`config.mk`:
```
export PLATFORM = asap7
export DESIGN_NAME = bip_program_loader_flat
export DESIGN_NICKNAME = d
export VERILOG_FILES = /design/src/rtl/bip_pkg.sv /design/src/rtl/bip_program_loader_if.sv /design/src/rtl/bip_loader_word_assembler.sv /design/src/rtl/bip_program_loader.sv /design/src/flat_wrapper.sv
export SDC_FILE = /design/constraint.sdc
export NUM_CORES = 1
export LEC_CHECK = 0
export BUFFER_PORTS_ARGS = -buffer_cell BUFx2_ASAP7_75t_R
export CORE_ASPECT_RATIO = 1.75
export CORE_UTILIZATION = 50
export CORNER = TC
export DETAILED_ROUTE_END_ITERATION = 8
export PLACE_DENSITY_LB_ADDON = 0.25
export SYNTH_ARGS = -nofsm -noshare
export SYNTH_HDL_FRONTEND = slang
export SYNTH_SLANG_ARGS = --single-unit
```
`constraint.sdc`:
```
# times in ps, capacitances in fF
create_clock -name i_clock -period 690 [get_ports i_clock]
set_input_delay 34.5 -clock i_clock [delete_from_list [all_inputs] [get_ports i_clock]]
set_output_delay 34.5 -clock i_clock [all_outputs]
set_load 5 [all_outputs]
```
`src/rtl/bip_pkg.sv`:
```
// rtl/bip_pkg.sv - shared types and constants for the BIP program loader
package bip_pkg;

  localparam int BYTE_W = 8;

  localparam logic [4:0] OPC_HLT  = 5'b00000;
  localparam logic [4:0] OPC_STO  = 5'b00001;
  localparam logic [4:0] OPC_LD   = 5'b00010;
  localparam logic [4:0] OPC_LDI  = 5'b00011;
  localparam logic [4:0] OPC_ADD  = 5'b00100;
  localparam logic [4:0] OPC_ADDI = 5'b00101;
  localparam logic [4:0] OPC_SUB  = 5'b00110;
  localparam logic [4:0] OPC_SUBI = 5'b00111;

  localparam logic [4:0] HALT_OPCODE_DEFAULT = OPC_HLT;

  typedef enum logic [2:0] {
    ST_IDLE  = 3'd0,
    ST_RX_HI = 3'd1,
    ST_RX_LO = 3'd2,
    ST_WRITE = 3'd3,
    ST_CHECK = 3'd4,
    ST_DONE  = 3'd5,
    ST_ERROR = 3'd6
  } loader_state_e;

endpackage

```
`src/rtl/bip_program_loader_if.sv`:
```
// rtl/bip_program_loader_if.sv - UART RX byte stream in, instruction-memory write port out
interface bip_program_loader_if #(
  parameter int NB_ADDR        = 11,
  parameter int NB_INSTRUCTION = 16
);
  import bip_pkg::*;

  logic [BYTE_W-1:0]         i_rx_data;
  logic                      i_rx_valid;
  logic [NB_ADDR-1:0]        o_mem_addr;
  logic [NB_INSTRUCTION-1:0] o_mem_data;
  logic                      o_mem_wr_enable;

  modport master (
    input  i_rx_data, i_rx_valid,
    output o_mem_addr, o_mem_data, o_mem_wr_enable
  );

  modport slave (
    output i_rx_data, i_rx_valid,
    input  o_mem_addr, o_mem_data, o_mem_wr_enable
  );

endinterface

```
`src/rtl/bip_loader_word_assembler.sv`:
```
// rtl/bip_loader_word_assembler.sv - pairs high/low bytes into a 16-bit word
// The high byte is held until the matching low byte arrives; word_valid is a same-cycle pulse.
module bip_loader_word_assembler
  import bip_pkg::*;
(
  input  logic                  i_clock,
  input  logic                  i_reset,
  input  logic [BYTE_W-1:0]     i_rx_data,
  input  logic                  i_rx_valid,
  input  logic                  i_accept_hi,
  input  logic                  i_accept_lo,
  output logic [2*BYTE_W-1:0]   o_word,
  output logic                  o_word_valid,
  output logic                  o_hi_strobe
);

  logic [BYTE_W-1:0] hi_q;
  logic              pending_q;

  assign o_hi_strobe  = i_rx_valid & i_accept_hi;
  assign o_word_valid = i_rx_valid & i_accept_lo & pending_q;
  assign o_word       = {hi_q, i_rx_data};

  always_ff @(posedge i_clock or negedge i_reset) begin
    if (!i_reset) begin
      hi_q      <= '0;
      pending_q <= 1'b0;
    end else if (o_hi_strobe) begin
      hi_q      <= i_rx_data;
      pending_q <= 1'b1;
    end else if (o_word_valid) begin
      pending_q <= 1'b0;
    end
  end

endmodule

```
`src/rtl/bip_program_loader.sv`:
```
// rtl/bip_program_loader.sv - loads a UART byte stream into BIP instruction memory
// Optional LOADER_CHECKSUM_EN: trailing XOR checksum byte checked after the HLT word.
module bip_program_loader
  import bip_pkg::*;
#(
  parameter int               NB_INSTRUCTION = 16,
  parameter int               NB_ADDR        = 11,
  parameter int               NB_OPCODE      = 5,
  parameter logic [NB_OPCODE-1:0] HALT_OPCODE = HALT_OPCODE_DEFAULT
) (
  input  logic                 i_clock,
  input  logic                 i_reset,
  input  logic                 i_start,
  bip_program_loader_if.master bus,
  output logic                 o_cpu_reset,
  output logic                 o_busy,
  output logic                 o_done,
  output logic                 o_error,
  output logic [NB_ADDR:0]     o_word_count
);

  loader_state_e             state_q, state_d;
  logic [NB_ADDR-1:0]        addr_q, addr_d;
  logic [NB_ADDR:0]          count_q, count_d;
  logic [NB_INSTRUCTION-1:0] data_q, data_d;
  logic                      wr_q, wr_d;
  logic                      cpu_rst_q, cpu_rst_d;
  logic                      busy_q, busy_d;
  logic                      done_q, done_d;
  logic                      error_q, error_d;

  logic                      is_hlt, is_full, last_word, armed_start;
  logic                      accept_hi, accept_lo, hi_strobe, word_valid;
  logic [2*BYTE_W-1:0]       word;

  assign is_hlt    = (data_q[NB_INSTRUCTION-1 -: NB_OPCODE] == HALT_OPCODE);
  assign is_full   = (addr_q == {NB_ADDR{1'b1}});
  assign last_word = is_hlt | is_full;
  // A byte seen during WRITE is the next high byte unless this word ends the load.
  assign accept_hi = (state_q == ST_RX_HI) | ((state_q == ST_WRITE) & ~last_word);
  assign accept_lo = (state_q == ST_RX_LO);
  assign armed_start = i_start &
                       ((state_q == ST_IDLE) | (state_q == ST_DONE) | (state_q == ST_ERROR));

  bip_loader_word_assembler u_asm (
    .i_clock      (i_clock),
    .i_reset      (i_reset),
    .i_rx_data    (bus.i_rx_data),
    .i_rx_valid   (bus.i_rx_valid),
    .i_accept_hi  (accept_hi),
    .i_accept_lo  (accept_lo),
    .o_word       (word),
    .o_word_valid (word_valid),
    .o_hi_strobe  (hi_strobe)
  );

`ifdef LOADER_CHECKSUM_EN
  logic [BYTE_W-1:0] csum_q, csum_d;

  always_comb begin
    csum_d = csum_q;
    if (armed_start)
      csum_d = '0;
    else if (hi_strobe | word_valid)
      csum_d = csum_q ^ bus.i_rx_data;
  end

  always_ff @(posedge i_clock or negedge i_reset) begin
    if (!i_reset) csum_q <= '0;
    else          csum_q <= csum_d;
  end
`endif

  always_comb begin
    state_d = state_q;
    addr_d  = addr_q;
    count_d = count_q;
    data_d  = data_q;
    wr_d    = 1'b0;
    unique case (state_q)
      ST_IDLE, ST_DONE, ST_ERROR: begin
        if (armed_start) begin
          state_d = ST_RX_HI;
          addr_d  = '0;
          count_d = '0;
        end
      end
      ST_RX_HI: if (hi_strobe) state_d = ST_RX_LO;
      ST_RX_LO: begin
        if (word_valid) begin
          state_d = ST_WRITE;
          data_d  = word;
          wr_d    = 1'b1;
        end
      end
      ST_WRITE: begin
        addr_d  = addr_q + 1'b1;
        count_d = count_q + 1'b1;
        if (is_hlt) begin
`ifdef LOADER_CHECKSUM_EN
          if (bus.i_rx_valid)
            state_d = (bus.i_rx_data == csum_q) ? ST_DONE : ST_ERROR;
          else
            state_d = ST_CHECK;
`else
          state_d = ST_DONE;
`endif
        end else if (is_full) begin
          state_d = ST_ERROR;
        end else begin
          state_d = hi_strobe ? ST_RX_LO : ST_RX_HI;
        end
      end
`ifdef LOADER_CHECKSUM_EN
      ST_CHECK: begin
        if (bus.i_rx_valid)
          state_d = (bus.i_rx_data == csum_q) ? ST_DONE : ST_ERROR;
      end
`endif
      default: state_d = ST_IDLE;
    endcase

    busy_d    = (state_d == ST_RX_HI) | (state_d == ST_RX_LO) |
                (state_d == ST_WRITE) | (state_d == ST_CHECK);
    done_d    = (state_d == ST_DONE);
    error_d   = (state_d == ST_ERROR);
    cpu_rst_d = (state_d == ST_DONE);
  end

  always_ff @(posedge i_clock or negedge i_reset) begin
    if (!i_reset) begin
      state_q   <= ST_IDLE;
      addr_q    <= '0;
      count_q   <= '0;
      data_q    <= '0;
      wr_q      <= 1'b0;
      cpu_rst_q <= 1'b0;
      busy_q    <= 1'b0;
      done_q    <= 1'b0;
      error_q   <= 1'b0;
    end else begin
      state_q   <= state_d;
      addr_q    <= addr_d;
      count_q   <= count_d;
      data_q    <= data_d;
      wr_q      <= wr_d;
      cpu_rst_q <= cpu_rst_d;
      busy_q    <= busy_d;
      done_q    <= done_d;
      error_q   <= error_d;
    end
  end

  assign bus.o_mem_addr      = addr_q;
  assign bus.o_mem_data      = data_q;
  assign bus.o_mem_wr_enable = wr_q;
  assign o_cpu_reset         = cpu_rst_q;
  assign o_busy              = busy_q;
  assign o_done              = done_q;
  assign o_error             = error_q;
  assign o_word_count        = count_q;

endmodule

```
`src/flat_wrapper.sv`:
```
// flat-port wrapper written by rule: the top's interface ports become plain ports
module bip_program_loader_flat import bip_pkg::*;
#(
  parameter int               NB_INSTRUCTION = 16,
  parameter int               NB_ADDR        = 11,
  parameter int               NB_OPCODE      = 5,
  parameter logic [NB_OPCODE-1:0] HALT_OPCODE = HALT_OPCODE_DEFAULT
)
  (i_clock, i_reset, i_start, o_cpu_reset, o_busy, o_done, o_error, o_word_count, bus_i_rx_data, bus_i_rx_valid, bus_o_mem_addr, bus_o_mem_data, bus_o_mem_wr_enable);
  bip_program_loader_if #(.NB_ADDR(NB_ADDR), .NB_INSTRUCTION(NB_INSTRUCTION)) bus_i ();
  input  logic i_clock;
  input  logic i_reset;
  input  logic i_start;
  output logic o_cpu_reset;
  output logic o_busy;
  output logic o_done;
  output logic o_error;
  output logic [NB_ADDR:0] o_word_count;
  input wire logic [$bits(bus_i.i_rx_data)-1:0] bus_i_rx_data;
  input wire logic [$bits(bus_i.i_rx_valid)-1:0] bus_i_rx_valid;
  output wire logic [$bits(bus_i.o_mem_addr)-1:0] bus_o_mem_addr;
  output wire logic [$bits(bus_i.o_mem_data)-1:0] bus_o_mem_data;
  output wire logic [$bits(bus_i.o_mem_wr_enable)-1:0] bus_o_mem_wr_enable;
  assign bus_i.i_rx_data = bus_i_rx_data;
  assign bus_i.i_rx_valid = bus_i_rx_valid;
  assign bus_o_mem_addr = bus_i.o_mem_addr;
  assign bus_o_mem_data = bus_i.o_mem_data;
  assign bus_o_mem_wr_enable = bus_i.o_mem_wr_enable;
  bip_program_loader #(.NB_INSTRUCTION(NB_INSTRUCTION), .NB_ADDR(NB_ADDR), .NB_OPCODE(NB_OPCODE), .HALT_OPCODE(HALT_OPCODE)) u_core (.i_clock(i_clock), .i_reset(i_reset), .i_start(i_start), .bus(bus_i), .o_cpu_reset(o_cpu_reset), .o_busy(o_busy), .o_done(o_done), .o_error(o_error), .o_word_count(o_word_count));
endmodule
```
Yosys cells after proc, flatten, opt, wreduce, memory -nomap -nowiden
Cells that the tools add are included.
{ "op_classes": {"bitwise": 13, "n_lt_le_gt_ge": 0, "n_mux": 15, "div": 0, "shifts": 0, "eq_ne": 13, "n_mul": 0, "add_sub_neg": 2, "reduce_logical": 7} }
{ "op_table": {"columns": ["operator", "count"], "rows": [
  ["$pmux 12 s2", 1],
  ["$pmux 11 s2", 1],
  ["$eq 3x3->1 const B", 5],
  ["$mux 3", 5],
  ["$add 12x1->12 const B", 1],
  ["$eq 3x2->1 const B", 4],
  ["$mux 12", 1],
  ["$pmux 3 s4", 1],
  ["$add 11x1->11 const B", 1],
  ["$eq 11x11->1 const B", 1],
  ["$mux 11", 1],
  ["$or 1x1->1", 7],
  ["$eq 3x1->1 const B", 2],
  ["$and 1x1->1", 5],
  ["$logic_not 5->1", 1],
  ["$mux 1", 4],
  ["$reduce_and 2->1", 2],
  ["$reduce_bool 2->1", 2],
  ["$logic_not 3->1", 1],
  ["$reduce_or 3->1", 1],
  ["$mux 2", 1],
  ["$ne 2x1->1 const B", 1],
  ["$not 1->1", 1]
]} }
{ "word_totals": {"romBits": 0, "mem_bits_rw": 0, "out_inout_bits": 44, "in_bits": 12, "wordCells": 60, "mem_count": 0, "latch_bits": 0, "reg_bits": 55} }

Logic depth before layout (Yosys ltp)
{ "logic_depth": {"word_depth": 14, "depth_mapped": 8, "ltp_nobuf": 5} }

Modules after synthesis
A second synthesis with hierarchy kept.
{ "hier_totals": {"hier_cells": 319, "area_unflattened_um2": 44.411} }
{ "by_module_without_submodules": {"columns": ["mod", "seq_area_each_um2", "n_inst", "area_per_inst_um2", "cells_each"], "rows": [
  ["bip_program_loader", 17.438, 1, 37.135, 269],
  ["bip_loader_word_assembler", 3.412, 1, 7.275, 50]
]} }

Least setup slack after synthesis
Ideal clock, no wire load.
{ "synth_path": {"kind": "register to register", "start": "reg u_core.count_q[0] (netlist: u_core.o_word_count[0])", "end": "reg u_core.count_q[11] (netlist: u_core.o_word_count[11])", "path_stages_with_launch": 6, "setup_ps": 26.9, "period_less_slack_ps": 298.0, "n_path_buf": 0, "required_ps": 663.1, "slack_ps": 392.0, "arrival_time_ps": 271.0, "path_cell_list": "DFFASRHQNx1 > OR4x1 > OR5x1 > OR4x1 > OR3x1 > OAI21x1"} }
{ "synth_between": {"elab_chain_cells": 2} }
{ "synth_lines": {"columns": ["element", "line_no", "text"], "rows": [
  ["from (decl)", "bip_program_loader.sv:24", "logic [NB_ADDR:0] count_q, count_d;"],
  ["from (signal assigned)", "bip_program_loader.sv:144", "count_q <= count_d;"],
  ["$add 12x1->12", "bip_program_loader.sv:98", "count_d = count_q + 1'b1;"],
  ["$pmux 12 s2", "bip_program_loader.sv:80", "unique case (state_q)"]
]} }
No other way between the ends.
A chain may end at the register's enable or synchronous reset.

Worst setup path in the final report
{ "layout_path": {"start": "reg u_core.state_q[1]", "end": "reg u_core.addr_q[2] (netlist: u_core.bus.o_mem_addr[2])"} }
{ "layout_between": {"elab_chain_cells": 6, "elab_cells_between_ends": 12, "cone_classes": "eq/ne (4); mux (1); bitwise (3); reduce/logical (4)"} }
{ "layout_lines": {"columns": ["element", "line_no", "text"], "rows": [
  ["from (decl)", "bip_program_loader.sv:22", "loader_state_e state_q, state_d;"],
  ["from (signal assigned)", "bip_program_loader.sv:142", "state_q <= state_d;"],
  ["$eq 3x3->1 / $logic_not 3->1 (equally long branches)", "bip_program_loader.sv:43, bip_program_loader.sv:80", null],
  ["$or 1x1->1 (2 in a row)", "bip_program_loader.sv:43", "((state_q == ST_IDLE) | (state_q == ST_DONE) | (state_q == ST_ERROR));"],
  ["$and 1x1->1", "bip_program_loader.sv:42", "assign armed_start = i_start &"],
  ["$ne 2x1->1 (no line)", null, null],
  ["$reduce_and 2->1 (no line)", null, null],
  ["to (signal assigned)", "bip_program_loader.sv:143", "addr_q <= addr_d;"],
  ["to (decl)", "bip_program_loader.sv:23", "logic [NB_ADDR-1:0] addr_q, addr_d;"]
]} }
Parallel ways exist; a longest one is shown, timed or not.

==> qor.csv <==
stage,metric,value,unit
run,max cap viols,0,
synthesis,Main synth FF type,DFFASRHQNx1,
cells_and_area,multi-input logic area,16.7,um2
power_and_ir_drop,maximum VDD drop,0.00199,V
sta,Final Max Slew Viols,0,
sta,Period minus WS final,440,ps
grt,M2 usage,14.0,%
cts,htree depth,2,
grt,M4 usage,3.07,%
die,Die Y,14.1,um
synthesis,Syn. warnings,1,
cts,postcts setup bufs,0,
synthesis,Yosys top cell by area,DFFASRHQNx1,
cts,cts repair resizes,0,
drt,routed length per instance,1.52,um
cts,Worst-path clk slew,30,ps
synthesis,"FF+latch count, synth",55,
worst_setup_path,worst reg2reg startpoint,u_core.state_q[1]$_DFF_PN0_,
worst_setup_path,Setup CP Type,flip-flop to flip-flop,
drt,M4 WL,66,um
drt,post-route M2 wirelength,242,um
die,die footprint,125,um2
die,chip width,8.89,um
worst_setup_path,r2r setup slk,250,ps
grt,largest net degree at the start of global routing,56,
drt,ANT nets after route,0,
synthesis,"Avg Cell Area, Syn",0.138,um2
drt,vias,2900,
cts,CTS Sinks,55,
cells_and_area,final net count,414,
sta,final hold viol count,0,
grt,first-pass GRT wire length,1240,um
sta,setup TNS,0,ps
worst_setup_path,WP data arrival,496,ps
placement,DP Worst Slack,259,ps
drt,drt pass-1 iters,4,
synthesis,synthesized cell area,41.5,um2
drt,via/cell ratio,5.91,
synthesis,simple-gate share of the synthesized area,19.0,%
synthesis,"Async S/R FF share, synth",100,%
synthesis,most numerous cell in the Yosys netlist,INVx1,
cells_and_area,FF/Latch Area,20.8,um2
worst_setup_path,FF-to-FF path depth,5,
power_and_ir_drop,P_leak,34.6,nW
drt,Remaining DRCs,0,
cts,clock buffer count from CTS,5,
sta,Tcrit/Tclk final,63.8,%
cts,CTS Hold Bufs,0,
cells_and_area,share of cells above drive strength 1,30.0,%
synthesis,Synth top area share,50.2,%
sta,setup ws final,250,ps
cts,Clock Path Buffers,2,
worst_setup_path,CP Launch Type,flip-flop,
worst_hold_path,hold path depth,3,
die,Initial Util,50.9,%
cells_and_area,Layout area overhead,20.5,%
synthesis,register area share after synthesis,50.2,%
sta,Worst-Margin Slew,257,ps
grt,grt peak-use layer,M3,
drt,M3 routed WL,410,um
worst_hold_path,hold worst-path end,u_core.u_asm.hi_q[7]$_DFFE_PN0P_,
synthesis,top post-synthesis cells by count,"INVx1, DFFASRHQNx1, AO21x1",
drt,Iteration-0 DRC Markers,38,
run_status,status,"finished, final reports clean",
cts,Skew-Pair Late Insertion Delay,59,ps
worst_hold_path,Hold Crit Class,input pin to flip-flop,
synthesis,Synth area leaders,"DFFASRHQNx1, INVx1, AO21x1",
synthesis,Unique masters post-synth,31,
grt,GRT overflow,0,
synthesis,largest family of logic cells by synthesized area,compound AO/OA/AOI/OAI gates,
sta,FMAX,2270,MHz
cells_and_area,Fillers,478,
synthesis,xor/xnor share of the synthesized area,0.773,%
worst_setup_path,Worst Setup End Kind,flip-flop,
placement,Detailed Place HPWL,567,um
power_and_ir_drop,PD cells,7120,mW/mm2
sta,Max-slew headroom,19.6,%
die,core region area,81.5,um2
worst_setup_path,capturing point of the worst reg2reg path,u_core.bus.o_mem_addr[2]$_DFFE_PN0P_,
cells_and_area,final core utilization,61.4,%
grt,Global Route M3 Usage,17.7,%
drt,routed wire length,747,um
worst_setup_path,Worst EP required,745,ps
placement,port bufs,55,
grt,vias in the first global route,2795,
synthesis,Adder-Cell Fraction of Synth Area,0,%
grt,GRT Overall Usage,7.74,%
cts,CTS tree,done,
placement,gpl congestion,0.572,
cells_and_area,antenna cells,0,
die,I/O pins,56,
power_and_ir_drop,total power,356,uW
sta,"Setup violations, final",0,
cts,Clock Tree Root,BUFx4,
worst_hold_path,hold_sp,bus_i_rx_data[7],
worst_setup_path,crit path max fanout,28,
sta,Max Clock Skew,4.23,ps
synthesis,Compound-Gate Fraction of Synth Area,20.3,%
sta,RSZ-0062 raised after global routing,no,
die,# rows,44,
synthesis,Syn Inst Count,300,
[cells by family (layout without fill, tap and decap cells)]
| logic type | after synthesis | in the layout |
|---|---|---|
| compound gates | 83 | 83 |
| xor+xnor | 2 | 2 |
| buf+inv | 74 | 123 |
| flops | 55 | 55 |
| other cells | 1 | 55 |
| simple gates | 85 | 85 |
[report_power, final]
| part | switching, mW | total (mW) | internal [mW] | leakage (nW) |
|---|---|---|---|---|
| combinational | 0.101 | 0.173 | 0.0717 | 24.7 |
| sequential | 0.0195 | 0.132 | 0.113 | 8.73 |
| clock | 0.0301 | 0.0508 | 0.0207 | 1.11 |
[worst max-delay path: stages (launching register included)]
cell and delay, ps:
DFFASRHQNx1 95, INVx1 29, AND3x1 113, NOR3x1 122, OA21x2 47, AO21x1 22
[how the worst max path moves through the flow]
stage,startpoint,end,slack (ps),cells after the start
5_1_grt,u_core.state_q[1]$_DFF_PN0_,u_core.bus.o_mem_addr[2]$_DFFE_PN0P_,228,5
2_1_floorplan,u_core.o_word_count[0]$_DFFE_PN0P_,u_core.o_word_count[11]$_DFFE_PN0P_,392,5
4_1_cts,u_core.state_q[1]$_DFF_PN0_,u_core.bus.o_mem_addr[2]$_DFFE_PN0P_,255,5
3_5_place_dp,u_core.state_q[1]$_DFF_PN0_,u_core.bus.o_mem_addr[1]$_DFFE_PN0P_,259,5
3_3_place_gp,u_core.state_q[1]$_DFF_PN0_,u_core.bus.o_mem_addr[1]$_DFFE_PN0P_,264,5
6_report,u_core.state_q[1]$_DFF_PN0_,u_core.bus.o_mem_addr[2]$_DFFE_PN0P_,250,5
[metal layers]
| layer | up-vias | share of wire [%] |
|---|---|---|
| M1 | 1127 | - |
| M3 | 138 | 55 |
| M2 | 1603 | 32 |
| M7 | - | 0 |
| M5 | 0 | 3.9 |
| M4 | 32 | 8.8 |
| M6 | 0 | 0 |
[layout make-up]
class | count | area share [%]
timing repair buffer | 55 | 8.02
clock inverter | 2 | 0.350
multi-input combinational | 170 | 33.3
tap | 88 | 5.13
clock buffer | 6 | 1.43
inverter | 60 | 5.28
sequential | 55 | 41.7
tie | 55 | 4.81
[through the flow]
| step | std cells | hold slack (ps) | instance area [um2] |
|---|---|---|---|
| global route | 491 | 1.71 | 50.0 |
| finish | 491 | 4.27 | 50.0 |
| detailed placement | 483 | 57.0 | 49.1 |
| global placement | 483 | 56.1 | 49.1 |
| CTS | 491 | 3.34 | 50.0 |
| floorplan | 354 | 13.3 | 43.9 |
[sequential cells by signal, indices dropped and copies added (netlist names)]
register / flops
u_core.u_asm.pending_q: 1
u_core.bus.o_mem_addr: 11
u_core.o_word_count: 12
u_core.o_busy: 1
u_core.o_cpu_reset: 1
u_core.u_asm.hi_q: 8
u_core.state_q: 3
u_core.bus.o_mem_data: 16
u_core.o_error: 1
u_core.bus.o_mem_wr_enable: 1
[cell usage in the layout (no fill, tap or decap), drive strengths merged, types with 2 or more instances in the layout]
master	n
OA21	22
OR5	2
INV	62
AND3	19
DFFASRHQN	55
NOR3	2
OAI21	13
NAND2	17
AO21	37
NOR2	3
AND2	13
OA211	2
OR2	7
AOI21	4
AO32	3
AND4	2
OR4	9
OR3	11
BUF	61
TIEHI	55
Note: power is estimated with default switching activity, not from simulation.
